[src/rtl/k_and_s_control_unit.sv]
// K&S processor control unit: multi-cycle fetch/decode/execute sequencer with
// RAM handshake, memory timeout (bus error), halt and retired-instruction counter.

package k_and_s_pkg;
    typedef enum logic [4:0] {
        I_NOP    = 5'd0,
        I_LOAD   = 5'd1,
        I_STORE  = 5'd2,
        I_MOVE   = 5'd3,
        I_ADD    = 5'd4,
        I_SUB    = 5'd5,
        I_AND    = 5'd6,
        I_OR     = 5'd7,
        I_BRANCH = 5'd8,
        I_BZERO  = 5'd9,
        I_BNZERO = 5'd10,
        I_BNEG   = 5'd11,
        I_BNNEG  = 5'd12,
        I_BOV    = 5'd13,
        I_BNOV   = 5'd14,
        I_HALT   = 5'd31
    } decoded_instruction_type;
endpackage

module k_and_s_control_unit #(
    parameter int MEM_TIMEOUT = 16,
    parameter int CNT_W       = 32
) (
    input  logic             clk,
    input  logic             rst,
    input  logic [4:0]       decoded_instruction,
    input  logic             zero_op,
    input  logic             neg_op,
    input  logic             overflow_op,
    input  logic             mem_ready,
    output logic             mem_req,
    output logic             ram_write_enable,
    output logic             addr_sel,
    output logic             ir_enable,
    output logic             pc_enable,
    output logic             branch,
    output logic             write_reg_enable,
    output logic [1:0]       c_sel,
    output logic [1:0]       operation,
    output logic             flags_reg_enable,
    output logic             illegal_instr,
    output logic             halt,
    output logic             bus_error,
    output logic [CNT_W-1:0] instr_count
);
    import k_and_s_pkg::*;

    localparam int TW = (MEM_TIMEOUT > 2) ? $clog2(MEM_TIMEOUT) : 1;
    localparam logic [TW-1:0] TMO_LAST = TW'(MEM_TIMEOUT - 1);

    typedef enum logic [2:0] {
        S_FETCH,
        S_DECODE,
        S_MEM,
        S_EXEC,
        S_HALTED
    } state_t;

    state_t      state;
    state_t      next_state;
    logic [4:0]  op_q;
    logic [TW-1:0] tmo_cnt;
    logic        bus_error_q;
    logic        retire;
    logic        waiting;
    logic        timeout_hit;
    logic        taken;

    assign waiting     = ((state == S_FETCH) || (state == S_MEM)) && !mem_ready;
    assign timeout_hit = (MEM_TIMEOUT > 0) && waiting && (tmo_cnt == TMO_LAST);

    always_comb begin
        taken = 1'b0;
        case (op_q)
            I_BRANCH: taken = 1'b1;
            I_BZERO:  taken = zero_op;
            I_BNZERO: taken = !zero_op;
            I_BNEG:   taken = neg_op;
            I_BNNEG:  taken = !neg_op;
            I_BOV:    taken = overflow_op;
            I_BNOV:   taken = !overflow_op;
            default:  taken = 1'b0;
        endcase
    end

    // Next-state and retire decision; DECODE steers on the live opcode, later states on op_q.
    always_comb begin
        next_state = state;
        retire     = 1'b0;
        case (state)
            S_FETCH: begin
                if (mem_ready)        next_state = S_DECODE;
                else if (timeout_hit) next_state = S_HALTED;
            end
            S_DECODE: begin
                case (decoded_instruction)
                    I_NOP: begin
                        next_state = S_FETCH;
                        retire     = 1'b1;
                    end
                    I_HALT: begin
                        next_state = S_HALTED;
                        retire     = 1'b1;
                    end
                    I_LOAD, I_STORE: next_state = S_MEM;
                    I_MOVE, I_ADD, I_SUB, I_AND, I_OR,
                    I_BRANCH, I_BZERO, I_BNZERO, I_BNEG,
                    I_BNNEG, I_BOV, I_BNOV: next_state = S_EXEC;
                    default: next_state = S_FETCH;
                endcase
            end
            S_MEM: begin
                if (mem_ready) begin
                    next_state = S_FETCH;
                    retire     = 1'b1;
                end else if (timeout_hit) begin
                    next_state = S_HALTED;
                end
            end
            S_EXEC: begin
                next_state = S_FETCH;
                retire     = 1'b1;
            end
            default: next_state = S_HALTED;
        endcase
    end

    always_ff @(posedge clk) begin
        if (rst) begin
            state       <= S_FETCH;
            op_q        <= I_NOP;
            tmo_cnt     <= '0;
            bus_error_q <= 1'b0;
            instr_count <= '0;
        end else begin
            state <= next_state;
            if (state == S_DECODE) op_q <= decoded_instruction;
            tmo_cnt <= waiting ? tmo_cnt + TW'(1) : '0;
            if (timeout_hit) bus_error_q <= 1'b1;
            if (retire) instr_count <= instr_count + CNT_W'(1);
        end
    end

    // Outputs are held low while rst is asserted so the reset cycle is fully quiet.
    always_comb begin
        mem_req          = 1'b0;
        ram_write_enable = 1'b0;
        addr_sel         = 1'b0;
        ir_enable        = 1'b0;
        pc_enable        = 1'b0;
        branch           = 1'b0;
        write_reg_enable = 1'b0;
        c_sel            = 2'd0;
        operation        = 2'b00;
        flags_reg_enable = 1'b0;
        illegal_instr    = 1'b0;
        halt             = 1'b0;
        bus_error        = 1'b0;
        if (!rst) begin
            bus_error = bus_error_q;
            case (state)
                S_FETCH: begin
                    mem_req = 1'b1;
                    if (mem_ready) begin
                        ir_enable = 1'b1;
                        pc_enable = 1'b1;
                    end
                end
                S_DECODE: begin
                    if (next_state == S_FETCH && decoded_instruction != I_NOP)
                        illegal_instr = 1'b1;
                end
                S_MEM: begin
                    mem_req          = 1'b1;
                    addr_sel         = 1'b1;
                    ram_write_enable = (op_q == I_STORE);
                    if (mem_ready && op_q == I_LOAD) begin
                        write_reg_enable = 1'b1;
                        c_sel            = 2'd1;
                    end
                end
                S_EXEC: begin
                    case (op_q)
                        I_ADD, I_SUB, I_AND, I_OR: begin
                            write_reg_enable = 1'b1;
                            flags_reg_enable = 1'b1;
                            operation        = op_q[1:0];
                        end
                        I_MOVE: begin
                            write_reg_enable = 1'b1;
                            c_sel            = 2'd2;
                        end
                        default: begin
                            pc_enable = taken;
                            branch    = taken;
                        end
                    endcase
                end
                default: halt = 1'b1;
            endcase
        end
    end

endmodule

[config.mk]
export PLATFORM = asap7
export DESIGN_NAME = k_and_s_control_unit
export DESIGN_NICKNAME = d
export VERILOG_FILES = /design/src/rtl/k_and_s_control_unit.sv
export SDC_FILE = /design/constraint.sdc
export NUM_CORES = 1
export LEC_CHECK = 0
export BUFFER_PORTS_ARGS = -buffer_cell BUFx2_ASAP7_75t_R
export CAP_MARGIN = 20
export CORE_AREA = 2 2 14.3 12.1
export CORNER = WC
export DETAILED_ROUTE_END_ITERATION = 7
export DIE_AREA = 0 0 16.3 14.1
export GPL_ROUTABILITY_DRIVEN = 0
export GPL_TIMING_DRIVEN = 1
export PLACE_DENSITY_LB_ADDON = 0.25
export SYNTH_ARGS = -nofsm -noshare
export SYNTH_HDL_FRONTEND = slang
export SYNTH_SLANG_ARGS = --single-unit
[constraint.sdc]
# times in ps, capacitances in fF
create_clock -name clk -period 515 [get_ports clk]
set_clock_uncertainty 20 [all_clocks]
set_input_delay 0 -clock clk [delete_from_list [all_inputs] [get_ports clk]]
set_output_delay 0 -clock clk [all_outputs]
set_load 2 [all_outputs]
==> results of run 1 <==
layer usage:
layer,up-vias,global-route usage (%),routed length [µm]
M1,1349,-,-
M2,1806,12.5,424
M3,189,8.93,414
M4,22,2.69,116
M5,0,0.912,16
M6,0,0,0
M7,-,0,0
stage by stage:
stage          util, %  setup slack [ps]  std cells  hold WS [ps]  TNS, ps
5_1_grt           41.4            -0.228        491          3.54   -0.228
3_5_place_dp      39.4              40.1        463          20.1        0
6_report          41.4              18.3        491          6.47        0
2_1_floorplan        -              48.4        338         -6.51        0
4_1_cts           41.2              4.12        489          2.45        0
3_3_place_gp      39.4              45.1        463          20.6        0
worst max-delay path: cells and delay by family, from the launching register on:
kind / cells / cell delay (ps)
AND/OR/NAND/NOR: 4 / 147
flip-flops: 1 / 94
buffers and inverters: 2 / 86
AO/OA/AOI/OAI: 1 / 67
timing repair:
| item | in CTS | in global routing |
|---|---|---|
| hold endpoints to repair | 16 | 0 |
| endpoints found under the setup margin | 1 | 1 |
| setup buffers | 1 | 2 |
| gates resized for setup | 1 | 1 |
| hold buffers | 19 | 0 |
| pin swaps | 0 | 0 |
layout make-up:
| class | instances | area [µm²] |
|---|---|---|
| Sequential cell | 45 | 13.1 |
| Inverter | 49 | 2.19 |
| Clock buffer | 6 | 0.714 |
| Tap cell | 72 | 2.10 |
| Timing Repair Buffer | 99 | 7.23 |
| Fill cell | 597 | 69.5 |
| Multi-Input combinational cell | 220 | 23.8 |
cells by family after synthesis:
family / Yosys count
simple gates: 143
buf+inv: 73
flops: 45
compound gates: 74
xor+xnor: 3
registers in the layout (all words and copies together), names as in the netlist:
name	cells
instr_count	32
op_q	5
tmo_cnt	4
state	3
bus_error_q	1
path summary, 6_finish.rpt:
kind / depth (start not counted) / slack (ps) / start / end
hold / removal: 5 / 6 / decoded_instruction[4] / state[2]$_SDFF_PP0_
setup / recovery: 7 / 18 / state[2]$_SDFF_PP0_ / illegal_instr
hold reg to reg: 2 / 78 / tmo_cnt[3]$_SDFF_PP0_ / tmo_cnt[3]$_SDFF_PP0_
setup reg to reg: 6 / 25 / state[2]$_SDFF_PP0_ / instr_count[12]$_SDFFE_PP0P_
placed cells by master, fill, tap and decap left out, types with 2 or more instances in the layout:
master,instances
OAI21x1,14
XNOR2x2,2
AOI211x1,3
BUFx2,98
AND2x2,8
OR4x1,19
NOR3x1,3
AND4x1,9
OA21x2,15
DFFHQNx1,45
OR4x2,2
AO21x1,8
AO211x2,3
OR2x2,5
OA211x2,8
AND3x1,16
AOI21x1,13
OR3x1,31
OR5x1,8
INVx2,3
INVx1,46
BUFx4,5
OA31x2,5
AND5x1,3
NOR2x1,24
NAND2x1,11
AO31x2,3
power by group through the flow:
stage          Sequential [mW]  Clock [mW]  Combinational (mW)
3_3_place_gp            0.0880           0              0.0167
6_report                0.0845      0.0447              0.0191
5_1_grt                 0.0845      0.0485              0.0201
2_1_floorplan           0.0878           0              0.0139
4_1_cts                 0.0845      0.0457              0.0188
3_5_place_dp            0.0879           0              0.0167
==> reports/qor.yml, run 1 <==
floorplanning:
  design.portCount: 58
  rows: 36
  fp.dieW_um: 16.3
  die_area_um2: 230
  start_util_pct: 34.8
  core_area_um2: 119
  die_y_um: 14.1
setup_path:
  crit_type: "register to primary output"
  path_cells: "NAND2x1 > BUFx2 > NOR2x2 > AO33x2 > NOR2x1 > AND5x1 > BUFx2"
  crit_required_ps: 495
  arrival_ps: 477
  path_max_fanout: 7
  worstSetupStartpointType: "register"
  end_kind: "primary output"
  crit_slowest_cell: "DFFHQNx1"
  worst_path_most_repeated_cell: "BUFx2"
  critPathMaxStageDelay_ps: 94
logic_synthesis:
  synth_ff_type: "DFFHQNx1"
  synth_seq_cells: 45
  synth_comb_area_leader: "simple AND/OR/NAND/NOR gates"
  synth_area_leader_cell: "DFFHQNx1"
  netlist_area_um2: 41.2
  syn_area_per_cell_um2: 0.122
  post_synth_xor_area_fraction_pct: 1.17
  synth_compound_area_share_pct: 23.3
  synthCells: 338
  netlist_top_cells_count: "46 x INVx1, 45 x DFFHQNx1, 31 x OR3x1"
  synth-async-reset-ratio_pct: 0
  yosysWarnings: 1
  synth_most_common_cell: "INVx1"
  yosys.area_share.simple_pct: 33.0
  syn_nets: 349
  synth-adder-area-share_pct: 0
  yosysTopAreaCellShare_pct: 31.8
  yosysSeqAreaShare_pct: 31.8
  synth_cell_types: 34
  yosys-top-cells-area: "DFFHQNx1 32%, OR3x1 6.6%, NOR2x1 5.3%"
global_route:
  grt_pass1_vias: 3090
  gr-total-overflow: 0
  grt_pass1_wl_um: 1540
  grtUsageTotal_pct: 5.11
  grt_max_degree: 28
drt:
  wl_um: 971
  drc: 0
  via_per_inst: 6.86
  post_drt_wl_per_cell_um: 1.98
  ant_nets: 0
  vias: 3366
  drtIter0Drc: 67
  drtPass1Iterations: 3
clock_network:
  cts_tree: "built"
  cts_buffer_depth: 2
  cts_buffers: 5
  path_clk_slew_ps: 37
  cts-root-buf: "BUFx4"
  clock_latency_ps: 82
  cts.sinks: 45
  cts_max_level: 2
pwr:
  peakVddDrop_mv: 1.11
  powerDensity_nw_per_um2: 3020
  p_leak_nw: 642
  sequentialPowerShare_pct: 57.0
  p_switching_uw: 36.7
  p_sw_share_pct: 24.7
  p_int_uw: 111
  pwr-share-comb_pct: 12.9
  clock_power_share_pct: 30.2
  power.total_uw: 148
timing:
  tightest_slew_ps: 169
  fmax_ghz: 2.01
  finalHoldViolations: 0
  finalCritPeriodShare_pct: 96.4
  setup_viol: 0
  finalMaxSlewViolations: 0
  relSlewSlack_pct: 47.0
  fin_crit_ps: 497
run:
  maxCapViolations: 0
outcome:
  status: "finished, final reports clean"
cells_and_area:
  diodes: 0
  drive_gt1_share_pct: 39.6
  final_area_um2: 49.1
  nets: 431
  area_growth_pct: 19.1
worst_hold_path:
  hold_path_class: "primary input to register"
place:
  port_buffers: 57
  hpwl_um: 745
  postPlaceCellArea_um2: 46.7
Power figures use the tool's default switching activity.
==> inputs of run 2 (changes only) <==
--- a/config.mk
+++ b/config.mk
@@ -14,6 +14,7 @@
 export GPL_ROUTABILITY_DRIVEN = 0
 export GPL_TIMING_DRIVEN = 1
 export PLACE_DENSITY_LB_ADDON = 0.25
+export RECOVER_POWER = 100
 export SYNTH_ARGS = -nofsm -noshare
 export SYNTH_HDL_FRONTEND = slang
 export SYNTH_SLANG_ARGS = --single-unit
==> reports/qor.yml, run 2 (synthesis gave the netlist of run 1 again) <==
global_route:
  grt_pass1_wl_um: 1540  # unchanged
  grt_max_degree: 28  # unchanged
  gr-total-overflow: 0  # unchanged
  grt_pass1_vias: 3090  # unchanged
  grtUsageTotal_pct: 5.11  # unchanged
cells_and_area:
  largest_reg_flops: 32  # unchanged
  reg_top3: "instr_count: 32 flops, op_q: 5 flops, tmo_cnt: 4 flops"
  stdcell_count: 491  # unchanged
  drive_gt1_share_pct: 38.7  # -0.95 points
  post-route-util_pct: 41.4  # -0.049 points
  layout_common_cells: "98 x BUFx2, 49 x INVx1, 45 x DFFHQNx1"
  final_common_cell: "BUFx2"
  final_area_um2: 49.1  # -0.12%
  regMostFlops: "instr_count"
  diodes: 0  # unchanged
  area_growth_pct: 19.0
  nets: 431  # unchanged
floorplanning:
  rows: 36  # unchanged
  die_area_um2: 230  # unchanged
  core_area_um2: 119  # unchanged
  start_util_pct: 34.8  # unchanged
  fp.dieW_um: 16.3  # unchanged
  design.portCount: 58  # unchanged
  die_y_um: 14.1  # unchanged
clock_network:
  cts-root-buf: "BUFx4"
  path_clk_slew_ps: 36  # about the same
  cts_tree: "built"
  cts.sinks: 45  # unchanged
  cts_buffer_depth: 2  # unchanged
  clock_latency_ps: 82  # about the same
  cts_buffers: 5  # unchanged
  cts_max_level: 2  # unchanged
place:
  port_buffers: 57  # unchanged
  place_ws_ps: 40.1  # unchanged
  dp_cells: 463  # unchanged
  postPlaceCellArea_um2: 46.7  # unchanged
  hpwl_um: 745  # unchanged
timing:
  whs_ps: 6.81  # +0.340 ps
  fin_crit_ps: 496  # -0.259 ps
  finalSetupTns_ps: 0  # unchanged
  fmax_ghz: 2.01  # about the same
  finalWorstSetupSlack_ps: 18.6  # +0.259 ps
  relSlewSlack_pct: 47.2  # +0.15 points
  tightest_slew_ps: 169  # -0.488 ps
  finalMaxSlewViolations: 0  # unchanged
  finalHoldViolations: 0  # unchanged
  setup_viol: 0  # unchanged
  finalCritPeriodShare_pct: 96.4  # about the same
pwr:
  power.total_uw: 148  # about the same
  peakVddDrop_mv: 1.11  # +0.14%
  clock_power_share_pct: 30.2  # about the same
  pwr-share-comb_pct: 12.8  # about the same
  sequentialPowerShare_pct: 57.0  # about the same
  p_sw_share_pct: 24.7  # about the same
  p_int_uw: 111  # about the same
  p_switching_uw: 36.7  # +0.10%
  powerDensity_nw_per_um2: 3020  # +0.15%
  p_leak_nw: 638  # -0.52%
setup_path:
  crit_required_ps: 495  # about the same
  worst_path_most_repeated_cell: "BUFx2"
  crit_slowest_cell: "DFFHQNx1"
  crit_type: "register to primary output"
  r2r_end: "instr_count[27]$_SDFFE_PP0P_"
  r2r_slack_ps: 23  # -2 ps
  reg2reg_depth: 5  # -1
  critPathMaxStageDelay_ps: 94  # about the same
  path_max_fanout: 7  # unchanged
  rr_startpoint: "instr_count[1]$_SDFFE_PP0P_"
  path_cells: "NAND2x1 > BUFx2 > NOR2x2 > AO33x2 > NOR2x1 > AND5x1 > BUFx2"
  crit_start: "state[2]$_SDFF_PP0_"
  worstSetupStartpointType: "register"
  cp-endpoint: "illegal_instr"
  end_kind: "primary output"
  arrival_ps: 476  # about the same
drt:
  drtPass1Iterations: 3  # unchanged
  drtIter0Drc: 67  # unchanged
  drc: 0  # unchanged
  routed.top_layer: "M5"
  wl_m2_um: 428  # +0.94%
  ant_nets: 0  # unchanged
  m3_length_um: 413  # -0.24%
  vias: 3357  # -0.27%
  via_per_inst: 6.84  # -0.27%
  post_drt_wl_per_cell_um: 1.98  # unchanged
  m4_length_um: 112  # -3.4%
  wl_um: 971  # unchanged
outcome:
  status: "finished, final reports clean"
worst_hold_path:
  hold_path_class: "primary input to register"
run:
  maxCapViolations: 0  # unchanged
-- run 2: changes by cell type in the layout (fill, tap and decap cells not counted) --
cell	previous run	this run
INVx1	46	49
INVx2	3	0
OR3x1	31	32
OR3x2	1	0
-- run 2: final cells by class --
cell class / instances / area [µm²]
timing repair buffer: 99 / 7.23
inverter: 49 / 2.14
sequential: 45 / 13.1
tap: 72 / 2.10
fill: 601 / 69.6
clock buffer: 6 / 0.714
multi-input combinational: 220 / 23.8
-- run 2: layer usage --
metal | vias up | GRT usage [%]
M1 | 1349 | -
M5 | 0 | 0.912
M7 | - | 0
M4 | 22 | 2.69
M6 | 0 | 0
M2 | 1810 | 12.5
M3 | 176 | 8.93
-- run 2: worst min path at each step --
stage	from	to	slack [ps]	cells past startpoint
after global placement	rst	instr_count[14]$_SDFFE_PP0P_	21	2
after CTS	decoded_instruction[4]	state[2]$_SDFF_PP0_	2	5
after floorplan	rst	instr_count[7]$_SDFFE_PP0P_	-7	2
after global routing	decoded_instruction[4]	state[2]$_SDFF_PP0_	4	5
final	decoded_instruction[4]	state[2]$_SDFF_PP0_	7	5
after detailed placement	rst	instr_count[14]$_SDFFE_PP0P_	20	2
-- run 2: power by group through the flow --
stage               clock [mW]  combinational [mW]  sequential (mW)
finish                  0.0448              0.0191           0.0845
global route            0.0485              0.0201           0.0845
CTS                     0.0457              0.0188           0.0845
detailed placement           0              0.0167           0.0879
global placement             0              0.0167           0.0880
floorplan                    0              0.0139           0.0878
-- run 2: critical path: cells and delay by family, from the launching register on --
| family | cells | cell delay, ps |
|---|---|---|
| AND/OR/NAND/NOR | 4 | 147 |
| flip-flops | 1 | 94 |
| buffers and inverters | 2 | 86 |
| AO/OA/AOI/OAI | 1 | 67 |
-- run 2: repair_timing --
item / 4_1_cts / 5_1_grt
pin swaps: 0 / 0
gates resized for setup: 1 / 1
hold buffers: 19 / 0
setup buffers: 1 / 2
setup endpoints to repair: 1 / 1
endpoints found under the hold margin: 16 / 0
